### config.mk
export PLATFORM = ihp-sg13g2
export DESIGN_NAME = control_unit
export DESIGN_NICKNAME = d
export VERILOG_FILES = /design/src/rtl/control_unit.sv
export SDC_FILE = /design/constraint.sdc
export NUM_CORES = 1
export LEC_CHECK = 0
export ABC_CLOCK_PERIOD_IN_PS = 2260
export BUFFER_PORTS_ARGS = -buffer_cell sg13g2_buf_2
export CAP_MARGIN = 15
export CORE_MARGIN = 20
export CORE_UTILIZATION = 54
export DETAILED_ROUTE_END_ITERATION = 12
export PLACE_DENSITY = 0.92
export SLEW_MARGIN = 5
export SYNTH_ARGS = -nofsm -noshare
export SYNTH_HDL_FRONTEND = slang
export SYNTH_SLANG_ARGS = --single-unit
export TNS_END_PERCENT = 50
### constraint.sdc
create_clock -name Clock -period 2.26 [get_ports Clock]
set_input_delay 0.226 -clock Clock [delete_from_list [all_inputs] [get_ports Clock]]
set_output_delay 0.226 -clock Clock [all_outputs]
set_load 0.03 [all_outputs]
### src/rtl/control_unit.sv
// control_unit
// Hardwired control sequencer for a simple single-bus CPU datapath. It steps
// through a fetch (T0..T2) and an opcode-specific execute phase (T3..T7),
// with Moore strobes decoded from the current step and the opcode.
//
// Ports
//   Clock      : system clock, rising-edge active
//   Resetn     : synchronous active-low reset
//   IR[31:0]   : instruction register (opcode = IR[31:27])
//   CON_FF     : branch condition from the datapath (used in br T6)
//   Stop       : halt request, honoured only at instruction boundaries
//   Mem_ready  : memory handshake; completes a Read or Write this cycle
//   PCout..CONin : datapath bus / load / select strobes
//   ALU_op[4:0]: ALU operation code
//   Clear      : high in RESET, clears the datapath PC
//   Run        : high in every state except RESET and HALT
module control_unit (
  input  logic        Clock,
  input  logic        Resetn,
  input  logic [31:0] IR,
  input  logic        CON_FF,
  input  logic        Stop,
  input  logic        Mem_ready,
  output logic        PCout,
  output logic        PCin,
  output logic        IncPC,
  output logic        MARin,
  output logic        MDRin,
  output logic        MDRout,
  output logic        Read,
  output logic        Write,
  output logic        IRin,
  output logic        Yin,
  output logic        Zin,
  output logic        Zlowout,
  output logic        Zhighout,
  output logic        HIin,
  output logic        LOin,
  output logic        Gra,
  output logic        Grb,
  output logic        Grc,
  output logic        Rin,
  output logic        Rout,
  output logic        BAout,
  output logic        Cout,
  output logic        CONin,
  output logic [4:0]  ALU_op,
  output logic        Clear,
  output logic        Run
);

  localparam logic [4:0] OP_LD   = 5'b00000;
  localparam logic [4:0] OP_LDI  = 5'b00001;
  localparam logic [4:0] OP_ST   = 5'b00010;
  localparam logic [4:0] OP_ADD  = 5'b00011;
  localparam logic [4:0] OP_SUB  = 5'b00100;
  localparam logic [4:0] OP_AND  = 5'b00101;
  localparam logic [4:0] OP_OR   = 5'b00110;
  localparam logic [4:0] OP_MUL  = 5'b01000;
  localparam logic [4:0] OP_DIV  = 5'b01001;
  localparam logic [4:0] OP_BR   = 5'b10010;
  localparam logic [4:0] OP_HALT = 5'b11011;

  typedef enum logic [3:0] {
    S_RESET, S_T0, S_T1, S_T2, S_T3, S_T4, S_T5, S_T6, S_T7, S_HALT
  } state_t;

  state_t     state, next_state;
  logic [4:0] op_reg;
  logic [4:0] cur_op;
  logic       is_alu, is_muldiv, is_ldi, is_ld, is_st, is_br, is_halt;
  state_t     boundary_state;
  logic       unused_ir_bits;

  // Only the opcode field matters to the sequencer; register fields are
  // decoded by the datapath through Gra/Grb/Grc.
  assign unused_ir_bits = ^IR[26:0];

  // State register.
  always_ff @(posedge Clock) begin
    if (!Resetn) begin
      state <= S_RESET;
    end else begin
      state <= next_state;
    end
  end

  // The opcode is read straight from IR during T3 and frozen at the end of
  // T3, so later IR changes cannot redirect an instruction in flight.
  always_ff @(posedge Clock) begin
    if (!Resetn) begin
      op_reg <= 5'b0;
    end else if (state == S_T3) begin
      op_reg <= IR[31:27];
    end
  end

  assign cur_op = (state == S_T3) ? IR[31:27] : op_reg;

  // Opcode classes; anything not listed falls through to nop behaviour.
  always_comb begin
    is_alu    = (cur_op == OP_ADD) || (cur_op == OP_SUB) ||
                (cur_op == OP_AND) || (cur_op == OP_OR);
    is_muldiv = (cur_op == OP_MUL) || (cur_op == OP_DIV);
    is_ldi    = (cur_op == OP_LDI);
    is_ld     = (cur_op == OP_LD);
    is_st     = (cur_op == OP_ST);
    is_br     = (cur_op == OP_BR);
    is_halt   = (cur_op == OP_HALT);
  end

  // Every end-of-instruction goes through here so Stop is only seen at
  // instruction boundaries.
  assign boundary_state = Stop ? S_HALT : S_T0;

  // Next-state logic.
  always_comb begin
    next_state = state;
    case (state)
      S_RESET: next_state = S_T0;
      S_T0:    next_state = S_T1;
      S_T1:    next_state = Mem_ready ? S_T2 : S_T1;
      S_T2:    next_state = S_T3;
      S_T3: begin
        if (is_halt) begin
          next_state = S_HALT;
        end else if (is_alu || is_muldiv || is_ldi || is_ld || is_st || is_br) begin
          next_state = S_T4;
        end else begin
          next_state = boundary_state;
        end
      end
      S_T4:    next_state = S_T5;
      S_T5:    next_state = (is_alu || is_ldi) ? boundary_state : S_T6;
      S_T6: begin
        if (is_ld) begin
          next_state = Mem_ready ? S_T7 : S_T6;
        end else if (is_st) begin
          next_state = S_T7;
        end else begin
          next_state = boundary_state;
        end
      end
      S_T7: begin
        if (is_st) begin
          next_state = Mem_ready ? boundary_state : S_T7;
        end else begin
          next_state = boundary_state;
        end
      end
      S_HALT:  next_state = S_HALT;
      default: next_state = S_RESET;
    endcase
  end

  // Moore output decode.
  always_comb begin
    PCout = 1'b0; PCin = 1'b0; IncPC = 1'b0; MARin = 1'b0;
    MDRin = 1'b0; MDRout = 1'b0; Read = 1'b0; Write = 1'b0;
    IRin = 1'b0; Yin = 1'b0; Zin = 1'b0; Zlowout = 1'b0; Zhighout = 1'b0;
    HIin = 1'b0; LOin = 1'b0;
    Gra = 1'b0; Grb = 1'b0; Grc = 1'b0; Rin = 1'b0; Rout = 1'b0;
    BAout = 1'b0; Cout = 1'b0; CONin = 1'b0;
    ALU_op = 5'b0;
    Clear = (state == S_RESET);
    Run = (state != S_RESET) && (state != S_HALT);
    case (state)
      S_T0: begin
        PCout = 1'b1; MARin = 1'b1; IncPC = 1'b1; Zin = 1'b1;
      end
      S_T1: begin
        Zlowout = 1'b1; PCin = 1'b1; Read = 1'b1; MDRin = 1'b1;
      end
      S_T2: begin
        MDRout = 1'b1; IRin = 1'b1;
      end
      S_T3: begin
        if (is_alu) begin
          Grb = 1'b1; Rout = 1'b1; Yin = 1'b1;
        end else if (is_muldiv) begin
          Gra = 1'b1; Rout = 1'b1; Yin = 1'b1;
        end else if (is_ldi || is_ld || is_st) begin
          Grb = 1'b1; BAout = 1'b1; Yin = 1'b1;
        end else if (is_br) begin
          Gra = 1'b1; Rout = 1'b1; CONin = 1'b1;
        end
      end
      S_T4: begin
        if (is_alu) begin
          Grc = 1'b1; Rout = 1'b1; Zin = 1'b1; ALU_op = cur_op;
        end else if (is_muldiv) begin
          Grb = 1'b1; Rout = 1'b1; Zin = 1'b1; ALU_op = cur_op;
        end else if (is_ldi || is_ld || is_st) begin
          Cout = 1'b1; Zin = 1'b1; ALU_op = OP_ADD;
        end else if (is_br) begin
          PCout = 1'b1; Yin = 1'b1;
        end
      end
      S_T5: begin
        if (is_alu || is_ldi) begin
          Zlowout = 1'b1; Gra = 1'b1; Rin = 1'b1;
        end else if (is_muldiv) begin
          Zlowout = 1'b1; LOin = 1'b1;
        end else if (is_ld || is_st) begin
          Zlowout = 1'b1; MARin = 1'b1;
        end else if (is_br) begin
          Cout = 1'b1; Zin = 1'b1; ALU_op = OP_ADD;
        end
      end
      S_T6: begin
        if (is_muldiv) begin
          Zhighout = 1'b1; HIin = 1'b1;
        end else if (is_ld) begin
          Read = 1'b1; MDRin = 1'b1;
        end else if (is_st) begin
          Gra = 1'b1; Rout = 1'b1; MDRin = 1'b1;
        end else if (is_br) begin
          Zlowout = 1'b1; PCin = CON_FF;
        end
      end
      S_T7: begin
        if (is_ld) begin
          MDRout = 1'b1; Gra = 1'b1; Rin = 1'b1;
        end else if (is_st) begin
          Write = 1'b1;
        end
      end
      default: ;
    endcase
  end

endmodule

==> results of run 1 <==
-- final cells by class --
cell class / instances / area share
inverters: 7 / 0.0141
tie cells: 10 / 0.0269
clock buffers: 3 / 0.0101
clock inverters: 1 / 0.00202
flip-flops and latches: 9 / 0.164
multi-input cells: 171 / 0.620
repair buffers: 51 / 0.164
-- cells in the mapped netlist, drive strengths merged (4+ instances only) --
| cell | count |
|---|---|
| dfrbpq | 9 |
| inv | 7 |
| and2 | 10 |
| a21oi | 19 |
| nand2b | 8 |
| mux2 | 4 |
| nor3 | 7 |
| nand2 | 23 |
| nor2 | 21 |
| nand3b | 5 |
| buf | 15 |
| nor4 | 8 |
| nand4 | 4 |
| nand3 | 16 |
| o21ai | 19 |
| or2 | 7 |
| nor2b | 5 |
-- through the flow --
| stage | instances | hold WS [ps] | util |
|---|---|---|---|
| 2_1_floorplan | 212 | 312 | - |
| 3_3_place_gp | 248 | 335 | 0.670 |
| 3_5_place_dp | 248 | 358 | 0.670 |
| 4_1_cts | 252 | 244 | 0.678 |
| 5_1_grt | 252 | 243 | 0.678 |
| 6_report | 252 | 241 | 0.678 |
-- cell families (layout without fill, tap and decap cells) --
logic type / after synthesis / in the layout
buf+inv: 22 / 62
mux: 4 / 4
compound gates: 44 / 44
simple gates: 120 / 120
flops: 9 / 9
xor+xnor: 3 / 3
other cells: 2 / 10
-- where the power goes --
group          internal (W)  total [W]  switching (W)
clock             0.0000277  0.0000618      0.0000340
sequential         0.000249   0.000269      0.0000197
combinational      0.000179   0.000507       0.000328
-- critical path: stages, from the launching register on --
cell and delay, ps:
sg13g2_dfrbpq_1 240, sg13g2_buf_1 130, sg13g2_nor2b_2 160, sg13g2_nand2_2 160, sg13g2_buf_2 160, sg13g2_a21oi_1 250
sg13g2_nand3b_1 200, sg13g2_o21ai_1 70, sg13g2_buf_2 140
-- placed cells by master (no fill, tap or decap) --
cell type | netlist | final
sg13g2_a221oi_1 | 2 | 2
sg13g2_inv_1 | 7 | 8
sg13g2_or4_1 | 1 | 1
sg13g2_tiehi | 1 | 9
sg13g2_nor2b_2 | 1 | 1
sg13g2_nor3_1 | 7 | 7
sg13g2_and2_1 | 10 | 10
sg13g2_nand4_1 | 4 | 4
sg13g2_nor4_2 | 3 | 3
sg13g2_nand2b_1 | 7 | 7
sg13g2_xor2_1 | 1 | 1
sg13g2_nor2_1 | 19 | 19
sg13g2_tielo | 1 | 1
sg13g2_nor4_1 | 5 | 5
sg13g2_and4_1 | 2 | 2
sg13g2_nand3b_1 | 5 | 5
sg13g2_buf_1 | 7 | 12
sg13g2_nand3_1 | 16 | 16
sg13g2_o21ai_1 | 19 | 19
sg13g2_dfrbpq_1 | 9 | 9
sg13g2_nor2_2 | 2 | 2
sg13g2_or2_1 | 7 | 7
sg13g2_mux2_1 | 4 | 4
sg13g2_a21oi_2 | 1 | 1
sg13g2_nand2_1 | 22 | 22
sg13g2_nand2_2 | 1 | 1
sg13g2_a21o_1 | 2 | 2
sg13g2_and3_1 | 3 | 3
sg13g2_nand2b_2 | 1 | 1
sg13g2_nor2b_1 | 4 | 4
sg13g2_a21oi_1 | 18 | 18
sg13g2_buf_2 | 1 | 42
sg13g2_a22oi_1 | 2 | 2
sg13g2_xnor2_1 | 2 | 2
-- layer usage --
layer,track usage,vias up
Metal1,-,802
Metal2,0.203,693
Metal3,0.107,59
Metal4,0.000884,0
Metal5,0,-
-- final timing paths --
kind | start | to | slack [ps] | cells after the start
max reg2reg | state[0] | state[1] | 760 | 7
min | Resetn | state[0] | 240 | 3
min reg2reg | op_reg[4] | op_reg[4] | 370 | 2
max | state[0] | Rin | 360 | 8
==> flow_summary.ini, run 1 <==
[floorplanning]
die_w_um = 106
initial_core_util = 0.594
coreArea_um2 = 3980
tap_cells = 0
io-pin-count = 67
die_area_um2 = 11300
die_height_um = 106
num_rows = 16

[worst_setup_path]
worst-endpoint-required_ps = 2030
crit_path_max_fanout = 8
endpoint_kind = primary output
start_kind = flop
crit_arrival_ps = 1680
worstSetupPathType = flop to primary output

[power]
leakagePower_nw = 88.4
total_power_w = 0.000837
p_per_area_nw_per_um2 = 310
ir_worst_vdd_mv = 3.54

[synthesis]
postSynthAreaPerCell_um2 = 11.6
post_synth_inst_count = 204
area_fraction_in_compound_gates_after_synthesis = 0.180
ys_top_cells_by_area = sg13g2_dfrbpq_1, sg13g2_o21ai_1, sg13g2_a21oi_1
postSynthRegisterBits = 9
synth_mux_area_frac = 0.0307
synth_top_flop_cell = sg13g2_dfrbpq_1
synth_area_leader_cell = sg13g2_dfrbpq_1
synth_sequential_area_ratio = 0.187
yosys.area_share.simple = 0.478
synth_comb_area_leader = simple AND/OR/NAND/NOR gates
yosys_warnings = 1
post_synth_xor_area_fraction = 0.0184
netlist-cell-type-count = 36
netlist.area_leader.share = 0.187
synth.cell_area_um2 = 2360

[run]
max_cap_viol_count = 0

[timing]
tightest_slew_ps = 338
finalCritPeriodShare = 0.842
drv_fanout = 0
final_max_slew_viol_count = 0
crit_path_time_final_ps = 1900
fmaxAchievable_ghz = 0.525
slew_headroom = 0.865
setup_ws_ps = 357
timing.final.setup_violations = 0
setup-tns-final_ps = 0
rsz0062_at_grt = false
finalClockSkew_ps = 7.74
final-hold-violation-count = 0

[routing]
detail-route-antenna-nets = 0
drt_first_pass_iters = 4
highest-signal-layer = Metal4
drt-initial-drc-count = 174
num_vias = 1554
post-route-drc-count = 0
drt-wirelength-per-cell_um = 23.0
routedLengthmetal2_mm = 3.17
routed_wirelength_mm = 5.80
metal3WireLength_mm = 2.41
via_per_inst = 6.17
total_length_of_routed_metal4_wires_um = 221

[finish]
fillers = 239
nets = 290
finish.instance_area_um2 = 2700
antenna_cells = 0
synthToLayoutAreaGrowth_pct = 14.1
largest_reg_flops = 5
multi_input_comb_area_um2 = 1670
seq_area_um2 = 441
layout-drive-gt1-share = 0.202

[placement]
globalplace.congestion = 0.516
preCtsSetupSlack_ps = 591
dpl_cell_area_um2 = 2660
dp_hpwl_mm = 4.83
io_buffer_count = 38

[cts]
clockBufferDepth = 2
cts_hold_repair.buffers = 0
number_of_buffers_added_by_the_clock_tree_synthesis_step = 3
cts_setup_buffers = 0
worst_setup_hold_path_clk_slew_ps = 60
ctsResizeCount = 0
clock_root_cell = sg13g2_buf_2
numClockSinks = 9
htreeDepth = 1
cts_tree = built
worst_skew_pair.late_latency_ps = 160

[grt]
number_of_antenna_violations_at_the_first_check_in_global_routing = 0
globalRouteTotalUtil = 0.0745
via_count_of_the_first_global_routing_pass = 1524
largest_net_degree_at_the_start_of_global_routing = 9
overflow = 0
grt_pass1_wl_mm = 9.42

[hold_path]
class_of_the_most_critical_hold_timing_path = input pin to flop

[status]
outcome = completed
Note: power is estimated with default switching activity, not from simulation.
==> run 2: changes to the inputs <==
Settings changed: ABC_AREA set to 1, ABC_CLOCK_PERIOD_IN_PS 2260 to 1880, CORE_UTILIZATION 54 to 48, PLACE_DENSITY 0.92 to 0.87.
Clock period 2.26 ns to 1.88 ns, I/O delays scaled along.
==> flow_summary.ini, run 2 <==
[status]
outcome = completed

[worst_setup_path]
timing.reg2reg.setup_slack_ps = 350
worst_r2r_path_depth = 12
slowest_delay_ps = 240
cp-startpoint = state[1]
crit_arrival_ps = 1560
worst-endpoint-required_ps = 1690
chain_of_cells_forming_the_critical_path = nor2_2 -> nand2_2 -> buf_8 -> nand2_1 -> nand2_2 -> nor2_2 -> nand4_1 -> nand2_1 -> nor2_1 -> nand2_1 -> buf_2
worstReg2RegEnd = state[1]
crit_path_max_fanout = 8
cpMostUsedCell = sg13g2_nand2_1
start_kind = flop
timing.rr.start = state[1]
worstSetupPathType = flop to primary output
cpMaxStageDelayCell = sg13g2_nand4_1
endpoint_kind = primary output
critPathCapture = Gra

[placement]
dp_hpwl_mm = 4.00
globalplace.congestion = 0.499
io_buffer_count = 38

[grt]
overflow = 0
via_count_of_the_first_global_routing_pass = 1262
number_of_antenna_violations_at_the_first_check_in_global_routing = 0
grt_pass1_wl_mm = 7.45
globalRouteTotalUtil = 0.0611
largest_net_degree_at_the_start_of_global_routing = 9

[routing]
via_per_inst = 5.12
drt-initial-drc-count = 35
metal3WireLength_mm = 1.81
num_vias = 1276
total_length_of_routed_metal4_wires_um = 130
post-route-drc-count = 0
drt_first_pass_iters = 4
detail-route-antenna-nets = 0
routed_wirelength_mm = 4.75
drt-wirelength-per-cell_um = 19.1
routedLengthmetal2_mm = 2.81

[floorplanning]
coreArea_um2 = 3890
die_height_um = 105
io-pin-count = 67
tap_cells = 0
die_w_um = 105
num_rows = 16
die_area_um2 = 10900
initial_core_util = 0.514

[synthesis]
netlist-cell-type-count = 27
postSynthAreaPerCell_um2 = 10.6
ys_top_cells_by_area = sg13g2_dfrbpq_1, sg13g2_nand2_1, sg13g2_nor2_1
yosys_warnings = 1
synth_top_flop_cell = sg13g2_dfrbpq_1
synth.cell_area_um2 = 2000
postSynthRegisterBits = 9
synth_comb_area_leader = simple AND/OR/NAND/NOR gates
post_synth_xor_area_fraction = 0
netlist_top_cells_count = sg13g2_nand2_1, sg13g2_nor2_1, sg13g2_inv_1
synth_mux_area_frac = 0
yosys.area_share.simple = 0.566
area_fraction_in_compound_gates_after_synthesis = 0.0908
synth_most_common_cell = sg13g2_nand2_1
post_synth_inst_count = 188
synth_sequential_area_ratio = 0.221
synth_area_leader_cell = sg13g2_dfrbpq_1
netlist.area_leader.share = 0.221

[finish]
synthToLayoutAreaGrowth_pct = 25.2
layout-drive-gt1-share = 0.321
largest_reg_flops = 5
fillers = 247
layout.cells.most_common = sg13g2_buf_2
antenna_cells = 0
layout_common_cells = sg13g2_buf_2, sg13g2_nand2_1, sg13g2_nor2_1, sg13g2_inv_1, sg13g2_nand2_2
nets = 287

[hold_path]
class_of_the_most_critical_hold_timing_path = input pin to flop
hold_start = Resetn
hold-path-cell-count = 3

[cts]
htreeDepth = 1
number_of_buffers_added_by_the_clock_tree_synthesis_step = 3
numClockSinks = 9
worst_setup_hold_path_clk_slew_ps = 60
cts_tree = built
clock_root_cell = sg13g2_buf_2
worst_skew_pair.late_latency_ps = 160
clockBufferDepth = 2

[timing]
final-hold-violation-count = 0
drv_fanout = 0
finalClockSkew_ps = 5.43
fmaxAchievable_ghz = 0.572
rsz0062_at_grt = false
setup-tns-final_ps = 0
slew_headroom = 0.863
fin_hold_ws_ps = 275
timing.final.setup_violations = 0
final_max_slew_viol_count = 0
finalCritPeriodShare = 0.930
tightest_slew_ps = 344
crit_path_time_final_ps = 1750

[power]
power_switching_share = 0.500
combinationalPowerShare = 0.672
leakagePower_nw = 96.1
p_per_area_nw_per_um2 = 516
netSwitchingPower_w = 0.000645
power.internal_w = 0.000646
pwr-share-clk = 0.060
sequentialPowerShare = 0.268
ir_worst_vdd_mv = 7.62

[run]
max_cap_viol_count = 0
[run 2: timing repair]
action / CTS / global route
setup endpoints to repair: 0 / 8
gates resized for setup: 0 / 4
setup buffers: 0 / 9
endpoints found under the hold margin: 0 / 0
hold buffers: 0 / 0
[run 2: kinds of logic after synthesis]
| kind of cell | count (synthesis) |
|---|---|
| AND/OR/NAND/NOR | 127 |
| buffers and inverters | 32 |
| AO/OA/AOI/OAI | 18 |
| flip-flops | 9 |
| other | 2 |
[run 2: how the worst min path moves through the flow]
| stage | to |
|---|---|
| floorplan | op_reg[0] |
| global route | op_reg[1] |
| CTS | op_reg[0] |
| detailed placement | op_reg[0] |
| global placement | op_reg[4] |
| finish | op_reg[1] |
[run 2: final cells by class]
cell class                 count  area (um2)  area share
multi-input combinational    145        1320       0.529
timing repair buffer          54         479       0.191
sequential                     9         441       0.176
inverter                      27         154      0.0616
tie                           10        72.6      0.0290
clock buffer                   3        27.2      0.0109
clock inverter                 1        5.44     0.00218
[run 2: per-layer routing]
| metal | track usage | share of wire |
|---|---|---|
| Metal4 | 0 | 0.027 |
| Metal3 | 0.0874 | 0.38 |
| Metal5 | 0 | 0 |
| Metal2 | 0.168 | 0.59 |
[run 2: power by group through the flow]
stage / registers [W] / clock network, W / logic [W]
4_1_cts: 0.000346 / 0.0000776 / 0.000834
3_3_place_gp: 0.000349 / 0 / 0.000821
6_report: 0.000346 / 0.0000769 / 0.000868
3_5_place_dp: 0.000351 / 0 / 0.000831
5_1_grt: 0.000351 / 0.0000848 / 0.000946
2_1_floorplan: 0.000345 / 0 / 0.000624
[run 2: worst max-delay path: cells and delay by family, from the launching register on]
| family | cells | cell delay (ps) |
|---|---|---|
| DFF | 1 | 230 |
| buffers and inverters | 2 | 240 |
| and+or+nand+nor | 9 | 940 |
[run 2: through the flow]
step | std cells | cell area (um2) | util | total power [W] | worst slack [ps]
finish | 249 | 2500 | 0.643 | 0.00129 | 131
global route | 249 | 2500 | 0.643 | 0.00138 | 7.04
CTS | 240 | 2420 | 0.623 | 0.00126 | 28.1
detailed placement | 236 | 2390 | 0.615 | 0.00118 | 214
global placement | 236 | 2390 | 0.615 | 0.00117 | 248
floorplan | 196 | 2060 | - | 0.000969 | 408
==> run 3: changes to the inputs <==
Settings changed: CORE_MARGIN 20 to 35, CTS_BUF_LIST set to sg13g2_buf_8 sg13g2_buf_16, RECOVER_POWER set to 25.
==> flow_summary.ini, run 3 (same netlist as run 2, synthesis figures left out) <==
[routing]
total_length_of_routed_metal4_wires_um = 57
num_vias = 1275
drt_first_pass_iters = 4
routed_wirelength_mm = 5.36
metal3WireLength_mm = 2.13
drt-wirelength-per-cell_um = 22.0
post-route-drc-count = 0
via_per_inst = 5.25
routedLengthmetal2_mm = 3.17
drt-initial-drc-count = 49
detail-route-antenna-nets = 0

[worst_setup_path]
worst-endpoint-required_ps = 1690
start_kind = flop
crit_arrival_ps = 1550
endpoint_kind = primary output
worst_path_dominant_cell_family = simple AND/OR/NAND/NOR gates
crit_path_max_fanout = 6
worstSetupPathType = flop to primary output
chain_of_cells_forming_the_critical_path = inv_4 -> nor2_2 -> buf_2 -> nand3_1 -> nand2_2 -> nand3_1 -> inv_1 -> nor2_2 -> o21ai_1 -> o21ai_1 -> o21ai_1 -> nand2_1 -> buf_2
cpMostUsedCell = sg13g2_o21ai_1
slowest_delay_ps = 210
crit_buf_inv = 4
cpMaxStageDelayCell = sg13g2_dfrbpq_1

[placement]
io_buffer_count = 38
globalplace.congestion = 0.499
dp_hpwl_mm = 4.63

[finish]
largest_reg_flops = 5
layout-drive-gt1-share = 0.309
nets = 281
layout_common_cells = sg13g2_buf_2, sg13g2_nand2_1, sg13g2_nor2_1, sg13g2_inv_1, sg13g2_nand2_2
fillers = 233
synthToLayoutAreaGrowth_pct = 23.9
layout.cells.most_common = sg13g2_buf_2
antenna_cells = 0

[timing]
final-hold-violation-count = 0
drv_fanout = 0
timing.final.setup_violations = 0
tightest_slew_ps = 360
setup-tns-final_ps = 0
finalClockSkew_ps = 0.128
finalCritPeriodShare = 0.926
slew_headroom = 0.856
final_max_slew_viol_count = 0
crit_path_time_final_ps = 1740
fmaxAchievable_ghz = 0.575
rsz0062_at_grt = false

[cts]
clock_root_cell = sg13g2_buf_8
numClockSinks = 9
clockBufferDepth = 2
worst_setup_hold_path_clk_slew_ps = 20
htreeDepth = 1
worst_skew_pair.late_latency_ps = 120
cts_tree = built
number_of_buffers_added_by_the_clock_tree_synthesis_step = 3

[power]
total_power_w = 0.00136
p_per_area_nw_per_um2 = 550
ir_worst_vdd_mv = 6.18
leakagePower_nw = 99.2

[grt]
largest_net_degree_at_the_start_of_global_routing = 9
grt_pass1_wl_mm = 7.83
via_count_of_the_first_global_routing_pass = 1257
overflow = 0
number_of_antenna_violations_at_the_first_check_in_global_routing = 0
globalRouteTotalUtil = 0.0390

[run]
max_cap_viol_count = 0

[floorplanning]
initial_core_util = 0.514
die_w_um = 135
die_area_um2 = 18100
num_rows = 16
coreArea_um2 = 3890
io-pin-count = 67
die_height_um = 135
tap_cells = 0

[hold_path]
class_of_the_most_critical_hold_timing_path = input pin to flop

[status]
outcome = completed
-- run 3: repair_timing --
| action | CTS | global route |
|---|---|---|
| endpoints found under the setup margin | 0 | 11 |
| setup buffers | 0 | 4 |
| resized for setup | 0 | 3 |
| hold buffers | 0 | 0 |
| hold endpoints to repair | 0 | 0 |
-- run 3: final cells by class --
class / count / area [um2] / area share
clock buffer: 3 / 70.8 / 0.0286
clock inverter: 1 / 5.44 / 0.00220
inverter: 27 / 154 / 0.0623
multi-input combinational: 145 / 1320 / 0.532
sequential: 9 / 441 / 0.178
tie: 10 / 72.6 / 0.0293
timing repair buffer: 48 / 415 / 0.168
-- run 3: tightest hold or removal path, cell delays in order --
cell,delay (ps)
sg13g2_buf_2,60
sg13g2_inv_1,100
sg13g2_nor2_1,60
-- run 3: where the power goes --
group          switching, W  total (W)  internal (W)
clock             0.0000525   0.000172      0.000119
combinational      0.000578   0.000841      0.000263
sequential        0.0000252   0.000349      0.000324
-- run 3: worst paths after layout --
kind	start	endpoint	slack, ps	depth (start not counted)
max	state[2]	Rout	140	13
min reg2reg	op_reg[4]	op_reg[4]	390	3
max reg2reg	state[1]	state[2]	320	13
min	Resetn	op_reg[0]	310	3
-- run 3: layer usage --
layer,GRT usage,vias up,share of wire
Metal5,0,-,0
Metal4,0,0,0.011
Metal3,0.0582,16,0.40
Metal2,0.103,569,0.59
Metal1,-,690,-
-- run 3: per-stage QoR --
stage / util / instances / hold slack, ps / area (um2) / setup slack, ps
2_1_floorplan: - / 196 / 332 / 2060 / 408
5_1_grt: 0.636 / 243 / 317 / 2470 / 3.61
4_1_cts: 0.628 / 239 / 306 / 2440 / 25.1
6_report: 0.636 / 243 / 309 / 2470 / 140
3_5_place_dp: 0.609 / 235 / 375 / 2370 / 173
3_3_place_gp: 0.609 / 235 / 365 / 2370 / 229
